--- src/rtl/lvds_cal_ctrl_if.sv ---
// Bundle of the receiver-facing signals of the LVDS word-alignment
// calibration sequencer. The controller uses the slave modport; the
// receiver model (or the deserialiser wrapper) uses the master modport.
interface lvds_cal_ctrl_if #(
  parameter int DWIDTH = 88
);
  logic              i_rx_ready;
  logic [DWIDTH-1:0] i_rx_data;
  logic              i_recal;
  logic              o_align;
  logic              o_phy_rst;
  logic              o_cal_done;
  logic [2:0]        o_state;
  logic [5:0]        o_slip_cnt;
  logic [7:0]        o_fail_cnt;

  modport master (
    output i_rx_ready,
    output i_rx_data,
    output i_recal,
    input  o_align,
    input  o_phy_rst,
    input  o_cal_done,
    input  o_state,
    input  o_slip_cnt,
    input  o_fail_cnt
  );

  modport slave (
    input  i_rx_ready,
    input  i_rx_data,
    input  i_recal,
    output o_align,
    output o_phy_rst,
    output o_cal_done,
    output o_state,
    output o_slip_cnt,
    output o_fail_cnt
  );
endinterface

--- src/rtl/lvds_cal_ctrl.sv ---
// Word-alignment calibration sequencer for the 11-lane LVDS DDR receiver.
// Waits for the deserialiser ready flag, lets the link settle, compares the
// deserialised word against the training pattern and issues bit-slip pulses
// until it sees MATCH_CNT consecutive matches. Too many slips in one attempt
// trigger a PHY reset. Runs in the recovered parallel clock domain; all
// outputs come straight from flops.
module lvds_cal_ctrl #(
  parameter int                DWIDTH      = 88,
  parameter logic [DWIDTH-1:0] CAL_PATTERN = 88'h005A55FEDCBA9876543210,
  parameter int                SETTLE_CYC  = 16,
  parameter int                MATCH_CNT   = 4,
  parameter int                MAX_SLIPS   = 32,
  parameter int                RST_CYC     = 8
) (
  input  logic               i_clk,
  input  logic               i_arst_n,
  lvds_cal_ctrl_if.slave     cal
);

  typedef enum logic [2:0] {
    ST_IDLE   = 3'd0,
    ST_SETTLE = 3'd1,
    ST_CHECK  = 3'd2,
    ST_SLIP   = 3'd3,
    ST_PHYRST = 3'd4,
    ST_LOCKED = 3'd5
  } cal_state_e;

  // Counter widths sized to hold their terminal values.
  localparam int SW = (SETTLE_CYC > 1) ? $clog2(SETTLE_CYC) : 1;
  localparam int MW = $clog2(MATCH_CNT + 1);
  localparam int RW = (RST_CYC > 1) ? $clog2(RST_CYC) : 1;

  localparam logic [SW-1:0] SETTLE_LAST = SW'(SETTLE_CYC - 1);
  localparam logic [MW-1:0] MATCH_GOAL  = MW'(MATCH_CNT);
  localparam logic [RW-1:0] RST_LAST    = RW'(RST_CYC - 1);
  localparam logic [5:0]    SLIP_LIMIT  = 6'(MAX_SLIPS);

  cal_state_e    state_q,  state_d;
  logic [SW-1:0] settle_q, settle_d;
  logic [MW-1:0] match_q,  match_d;
  logic [RW-1:0] rst_cnt_q, rst_cnt_d;
  logic [5:0]    slip_q,   slip_d;
  logic [7:0]    fail_q,   fail_d;
  logic          align_q,  align_d;
  logic          phy_rst_q, phy_rst_d;
  logic          done_q,   done_d;

  logic          abort_s;
  logic          is_pattern_s;
  logic          is_idle_word_s;
  logic [MW-1:0] match_inc_s;
  logic [5:0]    slip_inc_s;

  // Ready loss outranks a recalibration request; both abandon the attempt.
  assign abort_s        = (~cal.i_rx_ready) | cal.i_recal;
  assign is_pattern_s   = (cal.i_rx_data == CAL_PATTERN);
  assign is_idle_word_s = (cal.i_rx_data == {DWIDTH{1'b0}});
  assign match_inc_s    = match_q + MW'(1);
  assign slip_inc_s     = slip_q + 6'd1;

  // Next-state and counter update logic for the calibration sequence.
  always_comb begin
    state_d   = state_q;
    settle_d  = settle_q;
    match_d   = match_q;
    rst_cnt_d = rst_cnt_q;
    slip_d    = slip_q;
    fail_d    = fail_q;

    case (state_q)
      ST_IDLE: begin
        slip_d  = 6'd0;
        match_d = {MW{1'b0}};
        if (cal.i_rx_ready) begin
          state_d  = ST_SETTLE;
          settle_d = {SW{1'b0}};
        end else begin
          state_d  = ST_IDLE;
        end
      end

      ST_SETTLE: begin
        if (abort_s) begin
          state_d = ST_IDLE;
          slip_d  = 6'd0;
          match_d = {MW{1'b0}};
        end else if (settle_q == SETTLE_LAST) begin
          state_d = ST_CHECK;
          match_d = {MW{1'b0}};
        end else begin
          settle_d = settle_q + SW'(1);
        end
      end

      ST_CHECK: begin
        if (abort_s) begin
          state_d = ST_IDLE;
          slip_d  = 6'd0;
          match_d = {MW{1'b0}};
        end else if (is_pattern_s) begin
          match_d = match_inc_s;
          if (match_inc_s == MATCH_GOAL) begin
            state_d = ST_LOCKED;
          end else begin
            state_d = ST_CHECK;
          end
        end else if (is_idle_word_s) begin
          // Link idle: restart the match run but do not slip.
          match_d = {MW{1'b0}};
        end else begin
          match_d = {MW{1'b0}};
          state_d = ST_SLIP;
        end
      end

      ST_SLIP: begin
        if (abort_s) begin
          state_d = ST_IDLE;
          slip_d  = 6'd0;
          match_d = {MW{1'b0}};
        end else if (slip_inc_s == SLIP_LIMIT) begin
          state_d   = ST_PHYRST;
          slip_d    = 6'd0;
          rst_cnt_d = {RW{1'b0}};
          fail_d    = (fail_q == 8'd255) ? fail_q : (fail_q + 8'd1);
        end else begin
          state_d  = ST_SETTLE;
          slip_d   = slip_inc_s;
          settle_d = {SW{1'b0}};
        end
      end

      ST_PHYRST: begin
        // Ready and recal are deliberately ignored until the pulse completes.
        if (rst_cnt_q == RST_LAST) begin
          state_d = ST_IDLE;
        end else begin
          rst_cnt_d = rst_cnt_q + RW'(1);
        end
      end

      ST_LOCKED: begin
        if (abort_s) begin
          state_d = ST_IDLE;
          slip_d  = 6'd0;
          match_d = {MW{1'b0}};
        end else begin
          state_d = ST_LOCKED;
        end
      end

      default: begin
        state_d = ST_IDLE;
        slip_d  = 6'd0;
        match_d = {MW{1'b0}};
      end
    endcase
  end

  // Outputs are decoded from the next state so they are valid in the
  // same cycle the state register shows the corresponding state.
  always_comb begin
    align_d   = (state_d == ST_SLIP);
    phy_rst_d = (state_d == ST_PHYRST);
    done_d    = (state_d == ST_LOCKED);
  end

  // State, counters and output flops with asynchronous clear.
  always_ff @(posedge i_clk or negedge i_arst_n) begin
    if (!i_arst_n) begin
      state_q   <= ST_IDLE;
      settle_q  <= {SW{1'b0}};
      match_q   <= {MW{1'b0}};
      rst_cnt_q <= {RW{1'b0}};
      slip_q    <= 6'd0;
      fail_q    <= 8'd0;
      align_q   <= 1'b0;
      phy_rst_q <= 1'b0;
      done_q    <= 1'b0;
    end else begin
      state_q   <= state_d;
      settle_q  <= settle_d;
      match_q   <= match_d;
      rst_cnt_q <= rst_cnt_d;
      slip_q    <= slip_d;
      fail_q    <= fail_d;
      align_q   <= align_d;
      phy_rst_q <= phy_rst_d;
      done_q    <= done_d;
    end
  end

  assign cal.o_state    = state_q;
  assign cal.o_align    = align_q;
  assign cal.o_phy_rst  = phy_rst_q;
  assign cal.o_cal_done = done_q;
  assign cal.o_slip_cnt = slip_q;
  assign cal.o_fail_cnt = fail_q;

endmodule

--- src/flat_wrapper.sv ---
// flat-port wrapper written by rule: the top's interface ports become plain ports
module lvds_cal_ctrl_flat 
#(
  parameter int                DWIDTH      = 88,
  parameter logic [DWIDTH-1:0] CAL_PATTERN = 88'h005A55FEDCBA9876543210,
  parameter int                SETTLE_CYC  = 16,
  parameter int                MATCH_CNT   = 4,
  parameter int                MAX_SLIPS   = 32,
  parameter int                RST_CYC     = 8
)
  (i_clk, i_arst_n, cal_i_rx_ready, cal_i_rx_data, cal_i_recal, cal_o_align, cal_o_phy_rst, cal_o_cal_done, cal_o_state, cal_o_slip_cnt, cal_o_fail_cnt);
  lvds_cal_ctrl_if #(.DWIDTH(DWIDTH)) cal_i ();
  input  logic i_clk;
  input  logic i_arst_n;
  input wire logic [$bits(cal_i.i_rx_ready)-1:0] cal_i_rx_ready;
  input wire logic [$bits(cal_i.i_rx_data)-1:0] cal_i_rx_data;
  input wire logic [$bits(cal_i.i_recal)-1:0] cal_i_recal;
  output wire logic [$bits(cal_i.o_align)-1:0] cal_o_align;
  output wire logic [$bits(cal_i.o_phy_rst)-1:0] cal_o_phy_rst;
  output wire logic [$bits(cal_i.o_cal_done)-1:0] cal_o_cal_done;
  output wire logic [$bits(cal_i.o_state)-1:0] cal_o_state;
  output wire logic [$bits(cal_i.o_slip_cnt)-1:0] cal_o_slip_cnt;
  output wire logic [$bits(cal_i.o_fail_cnt)-1:0] cal_o_fail_cnt;
  assign cal_i.i_rx_ready = cal_i_rx_ready;
  assign cal_i.i_rx_data = cal_i_rx_data;
  assign cal_i.i_recal = cal_i_recal;
  assign cal_o_align = cal_i.o_align;
  assign cal_o_phy_rst = cal_i.o_phy_rst;
  assign cal_o_cal_done = cal_i.o_cal_done;
  assign cal_o_state = cal_i.o_state;
  assign cal_o_slip_cnt = cal_i.o_slip_cnt;
  assign cal_o_fail_cnt = cal_i.o_fail_cnt;
  lvds_cal_ctrl #(.DWIDTH(DWIDTH), .CAL_PATTERN(CAL_PATTERN), .SETTLE_CYC(SETTLE_CYC), .MATCH_CNT(MATCH_CNT), .MAX_SLIPS(MAX_SLIPS), .RST_CYC(RST_CYC)) u_core (.i_clk(i_clk), .i_arst_n(i_arst_n), .cal(cal_i));
endmodule
--- config.mk ---
export PLATFORM = asap7
export DESIGN_NAME = lvds_cal_ctrl_flat
export DESIGN_NICKNAME = d
export VERILOG_FILES = /design/src/rtl/lvds_cal_ctrl_if.sv /design/src/rtl/lvds_cal_ctrl.sv /design/src/flat_wrapper.sv
export SDC_FILE = /design/constraint.sdc
export NUM_CORES = 1
export LEC_CHECK = 0
export BUFFER_PORTS_ARGS = -buffer_cell BUFx2_ASAP7_75t_R
export CAP_MARGIN = 10
export CELL_PAD_IN_SITES_DETAIL_PLACEMENT = 1
export CELL_PAD_IN_SITES_GLOBAL_PLACEMENT = 1
export CORE_MARGIN = 1
export CORE_UTILIZATION = 38
export CORNER = TC
export CTS_CLUSTER_SIZE = 40
export DETAILED_ROUTE_END_ITERATION = 6
export GPL_TIMING_DRIVEN = 1
export PLACE_DENSITY_LB_ADDON = 0.3
export SYNTH_ARGS = -nofsm -noshare
export SYNTH_HDL_FRONTEND = slang
export SYNTH_SLANG_ARGS = --single-unit
--- constraint.sdc ---
# times in ps, capacitances in fF
create_clock -name i_clk -period 645 [get_ports i_clk]
set_input_delay 32.25 -clock i_clk [delete_from_list [all_inputs] [get_ports i_clk]]
set_output_delay 32.25 -clock i_clk [all_outputs]
set_load 0.5 [all_outputs]
==> qor.yml, run 1 <==
status: "finished clean"
dp_hpwl_um: 677
port-buffer-count: 111
p_leak_nw: 30.4
synth_xor_area_share_pct: 3.45
synthTopCellsByCount: "31 x INVx1, 30 x DFFASRHQNx1, 25 x OR4x1"
fin_skew_ps: 5.44
synth-seq-cells: 30
synth-main-ff-cell: "DFFASRHQNx1"
synthTopCellsByArea: "DFFASRHQNx1 40%, OR4x1 8.9%, AND4x1 5.0%, INVx1 4.7%, AND2x2 3.7%"
ant_nets: 0
fin_nets: 455
worstSetupPathType: "reg2reg"
wl_um: 774
clock_latency_ps: 51
gr-total-overflow: 0
cap_viol_max_count: 0
slew_headroom_pct: 56.7
fin_crit_ps: 370
coreArea_um2: 72.3
initial_core_util_pct: 39.7
drt-initial-drc-count: 38
yosys.area_share.simple_pct: 34.8
dpl_cell_area_um2: 39.7
drc: 0
path_max_fanout: 7
die_y_um: 10.7
antenna_cells: 0
postCtsSetupBuffers: 0
fp-row-count: 31
rsz0062_at_grt: "no"
finalHoldViolCount: 0
gp_congestion: 0.578
worstMarginPinSlew_ps: 139
synth_fa_ha_area_share_pct: 0
period_share_pct: 57.4
synth_compound_area_share_pct: 16.1
slew_violations: 0
die_area_um2: 114
final.setup.tns_ps: 0
setup_viol: 0
cts_buffer_depth: 2
syn_avg_cell_area_um2: 0.132
ctsResizeCount: 0
synthArstFlopShare_pct: 100
fmaxAchievable_mhz: 2700
cts_tree: "built"
ios: 112
crit_path_top_delay_cell: "DFFASRHQNx1"
max_stage_delay_ps: 82
cts_buffers: 5
vias: 2704
drtPass1Iterations: 3
n_fill_cell: 587
timing.critical_path.cells: "OR4x2 > OR3x1 > OR5x1 > AO21x2 > OR3x1 > XNOR2x2"
synth_top_area_share_pct: 39.6
cp.arrival_ps: 406
ir_drop_mv: 0.718
synth.most_common_cell: "INVx1"
worst_path_most_repeated_cell: "OR3x1"
synth_cells: 218
grt_pass1_vias: 2816
cp_top_family: "simple AND/OR/NAND/NOR gates"
synth_comb_area_leader: "simple AND/OR/NAND/NOR gates"
grt_max_degree: 31
htree_levels: 2
holdBufCountCts: 1
synth_top_area_cell: "DFFASRHQNx1"
min_path_type: "in2async"
end_kind: "register"
synth.distinct_cells: 30
power.density_nw_per_um2: 2700
final_cell_area_um2: 40.6
area_growth_pct: 41.1
cts-root-buf: "BUFx2"
wire_per_inst_um: 1.82
grt.total_usage_pct: 8.76
cp.required_ps: 681
crit_buf_inv: 0
cts.sinks: 30
yosysSeqAreaShare_pct: 39.6
cts.clk_slew.worst_paths_ps: 29
ys_warn_count: 1
netlist_area_um2: 28.7
die_x_um: 10.7
drive_gt1_share_pct: 43.7
viasPerCell: 6.35
start_kind: "register"
grt_pass1_wl_mm: 1.28
==> where the power goes <==
group / leakage (nW) / internal, mW / switching, mW / total [mW]
combinational: 24.7 / 0.0146 / 0.0128 / 0.0274
clock: 0.955 / 0.0210 / 0.0185 / 0.0395
sequential: 4.74 / 0.0388 / 0.00373 / 0.0426
==> layout by cell type (no fill, tap or decap), types with 3 or more instances in the layout <==
cell	netlist	final
BUFx2	2	118
INVx1	31	31
DFFASRHQNx1	30	30
TIEHIx1	1	30
OR4x1	25	25
AND4x1	14	14
AND2x2	12	12
AO21x1	11	11
OA21x2	10	10
OR3x1	9	9
OAI21x1	9	9
NOR2x1	8	8
NAND2x1	7	7
OR5x1	6	6
AND5x1	6	6
AND3x1	6	6
AO32x1	5	5
OR2x2	5	5
XNOR2x2	4	4
OR4x2	3	3
==> through the flow <==
stage                     setup slack [ps]  std cells  utilization [%]  total power [mW]  hold WS [ps]
after floorplan                        296        247                -            0.0570          11.1
after global placement                 285        417             54.9            0.0705          56.3
after global routing                   268        426             56.1             0.114          10.4
after CTS                              275        426             56.1             0.110          14.5
after detailed placement               277        417             54.9            0.0710          56.2
final                                  275        426             56.1             0.109          9.27
==> registers in the layout (all words and copies together), names as in the netlist, 3 cells and up <==
name,count
u_core.cal.o_fail_cnt,8
u_core.cal.o_slip_cnt,6
u_core.cal.o_state,3
u_core.match_q,3
u_core.rst_cnt_q,3
u_core.settle_q,4
==> cell type report <==
type	instances	area (µm²)	area share, %
multi-input cells	151	15.6	38.5
flip-flops and latches	30	11.4	28.0
repair buffers	112	8.16	20.1
well taps	62	1.81	4.46
inverters	33	1.47	3.63
tie cells	30	1.31	3.24
clock buffers	8	0.816	2.01
==> per-layer routing <==
layer / GRT usage (%) / vias to the layer above / wire, µm
M7: 0 / - / 0
M4: 7.72 / 29 / 150
M1: - / 1070 / -
M6: 0 / 0 / 0
M2: 17.2 / 1394 / 272
M3: 15.9 / 211 / 329
M5: 2.48 / 0 / 21
==> worst paths after layout <==
path | slack (ps) | depth (start not counted) | to | start
setup / recovery | 275 | 6 | u_core.cal.o_fail_cnt[5] | u_core.cal.o_slip_cnt[2]
hold / removal | 9 | 2 | u_core.match_q[1] | i_arst_n
setup reg to reg | 275 | 6 | u_core.cal.o_fail_cnt[5] | u_core.cal.o_slip_cnt[2]
hold reg to reg | 56 | 1 | u_core.cal.o_fail_cnt[7] | u_core.cal.o_fail_cnt[7]
max in group asynchronous | 596 | 2 | u_core.cal.o_slip_cnt[1] | i_arst_n
min in group i_clk | 19 | 3 | u_core.cal.o_state[1] | cal_i_rx_ready
==> logic make-up after synthesis <==
logic type | Yosys count
and+or+nand+nor | 102
AOI/OAI and AO/OA | 43
buffers and inverters | 36
DFF | 30
xor gates and xnor gates | 6
other | 1
(Power assumes the default switching activity.)
==> run 2: changes to the inputs <==
ABC_AREA = 1   (was unset)
CORE_UTILIZATION = 34   (was 38)
clock period = 310 ps   (was 645 ps; I/O delays follow)
==> qor.yml, run 2 <==
dp_hpwl_um: 747  # +10%
drc: 0  # unchanged
area_growth_pct: 34.9
grt_pass1_vias: 3241  # +15%
path_max_fanout: 6  # -1
start_kind: "register"
viasPerCell: 5.43  # -15%
p_leak_nw: 39.7  # +31%
status: "finished clean"
synth_top_area_share_pct: 29.9  # -9.6 points
power.density_nw_per_um2: 4830  # +79%
port-buffer-count: 111  # unchanged
rsz0062_at_grt: "no"
timing.critical_path.cells: "INVx2 > AND3x1 > AND2x6 > NAND2x1 > AO21x2 > NOR2x1 > NAND2x1 > XOR2x2"
gp_congestion: 0.532  # -7.9%
wl_um: 830  # +7.2%
max_stage_delay_ps: 70  # -11 ps
fin_crit_ps: 297  # -73.6 ps
slew_headroom_pct: 75.3  # +19 points
period_share_pct: 95.7  # +38 points
synth.most_common_cell: "NOR2x1"
cts_buffer_depth: 2  # unchanged
regArea_um2: 11.4  # unchanged
synth_top_area_cell: "DFFASRHQNx1"
grt_pass1_wl_mm: 1.41  # +10%
cts_tree: "built"
synth-seq-cells: 30  # unchanged
cts.sinks: 30  # unchanged
ir_drop_mv: 2.43  # +240%
drt-initial-drc-count: 12  # -68%
synth_cells: 326  # +50%
mostFrequentLayoutCells: "120 x BUFx2, 83 x NOR2x1, 68 x NAND2x1, 35 x INVx1"
final_cells: 560  # +31%
synth.distinct_cells: 29  # -3.3%
reg2reg_from: "u_core.cal.o_state[1]"
fin_nets: 575  # +26%
finalHoldViolCount: 0  # unchanged
cp.required_ps: 346  # -335 ps
setup_viol: 0  # unchanged
worstSetupPathType: "reg2reg"
fp-row-count: 38  # +23%
antenna_cells: 0  # unchanged
wire_per_inst_um: 1.48  # -18%
end_kind: "register"
n_fill_cell: 832  # +42%
worst_path_most_repeated_cell: "NAND2x1"
fin_skew_ps: 4.78  # -0.660 ps
ios: 112  # unchanged
drive_gt1_share_pct: 38.4  # -5.3 points
cp.arrival_ps: 333  # -73 ps
gr-total-overflow: 0  # unchanged
hold-worst-slack_ps: 11.5  # +2.22 ps
htree_levels: 2  # unchanged
crit_path_top_delay_cell: "DFFASRHQNx1"
largest_reg_flops: 8  # unchanged
cts_buffers: 5  # unchanged
ys_warn_count: 1  # unchanged
slew_violations: 0  # unchanged
cts-root-buf: "BUFx2"
die_area_um2: 158  # +38%
drtPass1Iterations: 2  # -1
final.setup.tns_ps: 0  # unchanged
synthTopCellsByCount: "83 x NOR2x1, 68 x NAND2x1, 35 x INVx1"
die_y_um: 12.6  # +18%
synthTopCellsByArea: "DFFASRHQNx1 30%, NOR2x1 19%, NAND2x1 16%, INVx1 4.0%, XOR2x2 3.8%"
syn_avg_cell_area_um2: 0.117  # -12%
die_x_um: 12.6  # +18%
synthArstFlopShare_pct: 100  # unchanged
cap_viol_max_count: 0  # unchanged
netlist_area_um2: 38.0  # +32%
rr_worst_depth: 8  # +2
synth-main-ff-cell: "DFFASRHQNx1"
min_path_type: "in2async"
grt.total_usage_pct: 6.60  # -2.2 points
startpoint: "u_core.cal.o_state[1]"
multiInputGateArea_um2: 24.2  # +55%
final_common_cell: "BUFx2"
dpl.cell_count: 547  # +31%
vias: 3039  # +12%
ant_nets: 0  # unchanged
grt_max_degree: 18  # -42%
fmaxAchievable_mhz: 3370  # +25%
clock_latency_ps: 52  # about the same
coreArea_um2: 108  # +49%
initial_core_util_pct: 35.2  # -4.6 points
yosysSeqAreaShare_pct: 29.9  # -9.6 points
total_power_mw: 0.248  # +130%
cts.clk_slew.worst_paths_ps: 32  # +3 ps
worstMarginPinSlew_ps: 79.0  # -59.5 ps
run 2: cell count changes after synthesis, sizes merged, moves of 5 or more:
cell / change
NOR2: +80
NAND2: +66
OR4: -26
INV: +14
AND4: -11
XOR2: +9
AND3: +7
OA21: -7
OR3: -7
AND5: -6
OR5: -6
XNOR2: -6
AND2: +5
OR2: -5
run 2: worst max-delay path, delay by kind of cell (launching register included):
| family | cells | cell delay (ps) |
|---|---|---|
| AND/OR/NAND/NOR | 5 | 118 |
| flip-flops | 1 | 70 |
| AO/OA/AOI/OAI | 1 | 40 |
| XOR/XNOR | 1 | 33 |
| buffers and inverters | 1 | 18 |
run 2: final timing paths:
| path | slack, ps | endpoint |
|---|---|---|
| min in group i_clk | 26 | u_core.cal.o_state[0] |
| setup reg to reg | 13 | u_core.cal.o_fail_cnt[2] |
| hold reg to reg | 62 | u_core.cal.o_fail_cnt[3] |
| max in group asynchronous | 216 | u_core.cal.o_fail_cnt[1] |
| setup / recovery | 13 | u_core.cal.o_fail_cnt[2] |
| hold / removal | 11 | u_core.rst_cnt_q[1] |
run 2: cells by family after synthesis:
group,count (synthesis),share of synthesized area (%)
AOI/OAI and AO/OA,36,9.98
xor gates and xnor gates,9,3.80
buffers and inverters,48,6.30
DFF,30,29.9
other,1,0.115
and+or+nand+nor,202,49.9
run 2: through the flow:
step | util [%] | cell area, µm² | setup WS [ps]
6_report | 47.4 | 51.2 | 13.4
5_1_grt | 47.4 | 51.2 | 3.84
4_1_cts | 47.4 | 51.2 | 1.96
3_5_place_dp | 46.3 | 50.0 | 4.87
3_3_place_gp | 46.3 | 50.0 | 9.86
2_1_floorplan | - | 39.2 | 16.8
run 2: report_power, final:
part / leakage, nW / internal, mW / switching [mW] / total (mW)
sequential: 4.75 / 0.0808 / 0.00664 / 0.0875
clock: 1.03 / 0.0446 / 0.0425 / 0.0871
combinational: 33.9 / 0.0335 / 0.0394 / 0.0729
run 2: what timing repair did:
item,CTS,global route
setup endpoints to repair,1,3
hold endpoints to repair,30,0
setup buffers,1,0
gates resized for setup,0,1
hold buffers,4,0
run 2: final cells by class:
type	instances	share of cell area [%]
Multi-Input combinational cell	247	47.2
Sequential cell	30	22.2
Timing Repair Buffer	122	17.6
Inverter	47	4.50
Tap cell	76	4.33
Tie cell	30	2.56
Clock buffer	7	1.51
Clock inverter	1	0.142
run 2: layer usage:
metal / GRT usage, % / vias up / wire length [µm]
M5: 2.70 / 0 / 46
M7: 0 / - / 0
M1: - / 1287 / -
M3: 13.6 / 146 / 390
M2: 12.8 / 1552 / 306
M4: 3.11 / 54 / 86
M6: 0 / 0 / 0
==> run 3: changes to the inputs <==
CORE_UTILIZATION = 35   (was 34)
CTS_BUF_LIST = BUFx8_ASAP7_75t_R   (was unset)
==> qor.yml, run 3 (same netlist as run 2, synthesis figures left out) <==
rsz0062_at_grt: "no"
final.setup.tns_ps: 0  # unchanged
die_area_um2: 154  # -2.4%
crit_path_top_delay_cell: "DFFASRHQNx1"
fin_skew_ps: 1.97  # -2.81 ps
ant_nets: 0  # unchanged
largest_reg_flops: 8  # unchanged
cts_tree: "built"
timing.critical_path.cells: "INVx2 > AND3x1 > AND2x6 > NAND2x1 > AO21x2 > NOR2x1 > NAND2x1 > XOR2x2"
path_max_fanout: 6  # unchanged
dp_hpwl_um: 754  # +0.91%
grt_pass1_vias: 3336  # +2.9%
area_growth_pct: 35.0
final_cell_area_um2: 51.3  # +0.11%
status: "finished clean"
slew_violations: 0  # unchanged
min_path_type: "in2async"
max_stage_delay_ps: 74  # +4 ps
use_m3_pct: 13.9  # +0.25 points
p_leak_nw: 39.9  # +0.67%
postCtsSetupBuffers: 0  # -1
grtUsagem2_pct: 12.8  # -0.037 points
worstSetupPathType: "reg2reg"
drtPass1Iterations: 4  # +2
grt.total_usage_pct: 6.99  # +0.39 points
mostFrequentLayoutCells: "112 x BUFx2, 83 x NOR2x1, 68 x NAND2x1, 35 x INVx1"
setup_viol: 0  # unchanged
initial_core_util_pct: 35.7  # +0.55 points
cp.required_ps: 339  # -7 ps
drt-initial-drc-count: 24  # +12
cts.clk_slew.worst_paths_ps: 13  # -18 ps
cts_buffers: 5  # unchanged
fin_crit_ps: 296  # -0.549 ps
ir_drop_mv: 2.96  # +22%
worst_path_most_repeated_cell: "NAND2x1"
hold-worst-slack_ps: 5.85  # -5.64 ps
cts.sinks: 30  # unchanged
wire_per_inst_um: 1.50  # +0.96%
timing.reg2reg.setup_slack_ps: 14  # about the same
ios: 112  # unchanged
die_y_um: 12.4  # -1.2%
htree_levels: 2  # unchanged
fmaxAchievable_mhz: 3380  # +0.19%
cts_buffer_depth: 2  # unchanged
cts-root-buf: "BUFx8"
n_fill_cell: 811  # -2.5%
period_share_pct: 95.5  # -0.18 points
die_x_um: 12.4  # -1.2%
worstMarginPinSlew_ps: 137  # +57.9 ps
antenna_cells: 0  # unchanged
fin_nets: 572  # -0.52%
grt_max_degree: 31  # +13
fp-row-count: 38  # unchanged
cp.arrival_ps: 326  # -7 ps
slew_headroom_pct: 57.2  # -18 points
cap_viol_max_count: 0  # unchanged
grt_pass1_wl_mm: 1.40  # -0.78%
gp_congestion: 0.564  # +5.9%
drive_gt1_share_pct: 37.9  # -0.51 points
total_power_mw: 0.270  # +9.0%
end_kind: "register"
power.density_nw_per_um2: 5260  # +8.9%
viasPerCell: 5.42  # -0.21%
start_kind: "register"
grtUsagem4_pct: 4.63  # +1.5 points
vias: 3011  # -0.92%
dpl_cell_area_um2: 50.1  # +0.18%
final_common_cell: "BUFx2"
setup_slack_ps: 13.9  # +0.549 ps
wl_um: 832  # +0.24%
grt.busiest_layer: "M3"
gr-total-overflow: 0  # unchanged
finalHoldViolCount: 0  # unchanged
port-buffer-count: 111  # unchanged
clock_latency_ps: 47  # -5 ps
drc: 0  # unchanged
dp_slack_ps: 4.79  # -0.0795 ps
coreArea_um2: 106  # -1.5%
==> run 3: repair_timing <==
item / in CTS / in global routing
endpoints found under the setup margin: 0 / 2
gates resized for setup: 0 / 1
hold endpoints to repair: 30 / 0
hold buffers: 1 / 0
==> run 3: worst max-delay path: cells and delay by family, from the launching register on <==
family | cells | cell delay (ps)
AND/OR/NAND/NOR | 5 | 116
flip-flops | 1 | 74
AO/OA/AOI/OAI | 1 | 40
buffers and inverters | 1 | 15
XOR/XNOR | 1 | 33
==> run 3: per-layer routing <==
metal	part of all wire, %	wire (µm)	up-vias
M2	34	282	1514
M3	46	379	169
M5	6.7	56	0
M7	0	0	-
M6	0	0	0
M1	-	-	1280
M4	14	114	48
==> run 3: through the flow <==
step                      std cells  utilization (%)
after global routing            556             48.2
final                           556             48.2
after global placement          548             47.1
after detailed placement        548             47.1
after CTS                       556             48.2
after floorplan                 355                -
==> run 3: final timing paths <==
kind	from	to	cells after the start
worst max-delay path	u_core.cal.o_state[1]	u_core.cal.o_fail_cnt[2]	8
worst min-delay path	i_arst_n	u_core.cal.o_fail_cnt[0]	2
worst max register to register	u_core.cal.o_state[1]	u_core.cal.o_fail_cnt[2]	8
worst min register to register	u_core.rst_cnt_q[2]	u_core.rst_cnt_q[2]	1
max in group asynchronous	i_arst_n	u_core.settle_q[0]	2
min in group i_clk	cal_i_rx_ready	u_core.cal.o_state[0]	4
==> run 3: power by group <==
group | total (mW) | internal, mW | switching, mW
registers | 0.0886 | 0.0818 | 0.00677
logic | 0.0725 | 0.0330 | 0.0394
clock network | 0.109 | 0.0667 | 0.0420
total | 0.270 | 0.182 | 0.0882
==> run 3: final cells by class <==
| cell class | count | area (µm²) | area share (%) |
|---|---|---|---|
| multi-input combinational | 247 | 24.2 | 47.2 |
| sequential | 30 | 11.4 | 22.2 |
| timing repair buffer | 119 | 8.78 | 17.1 |
| inverter | 47 | 2.30 | 4.49 |
| tap | 76 | 2.22 | 4.32 |
| tie | 30 | 1.31 | 2.56 |
| clock buffer | 6 | 1.05 | 2.05 |
| clock inverter | 1 | 0.0729 | 0.142 |
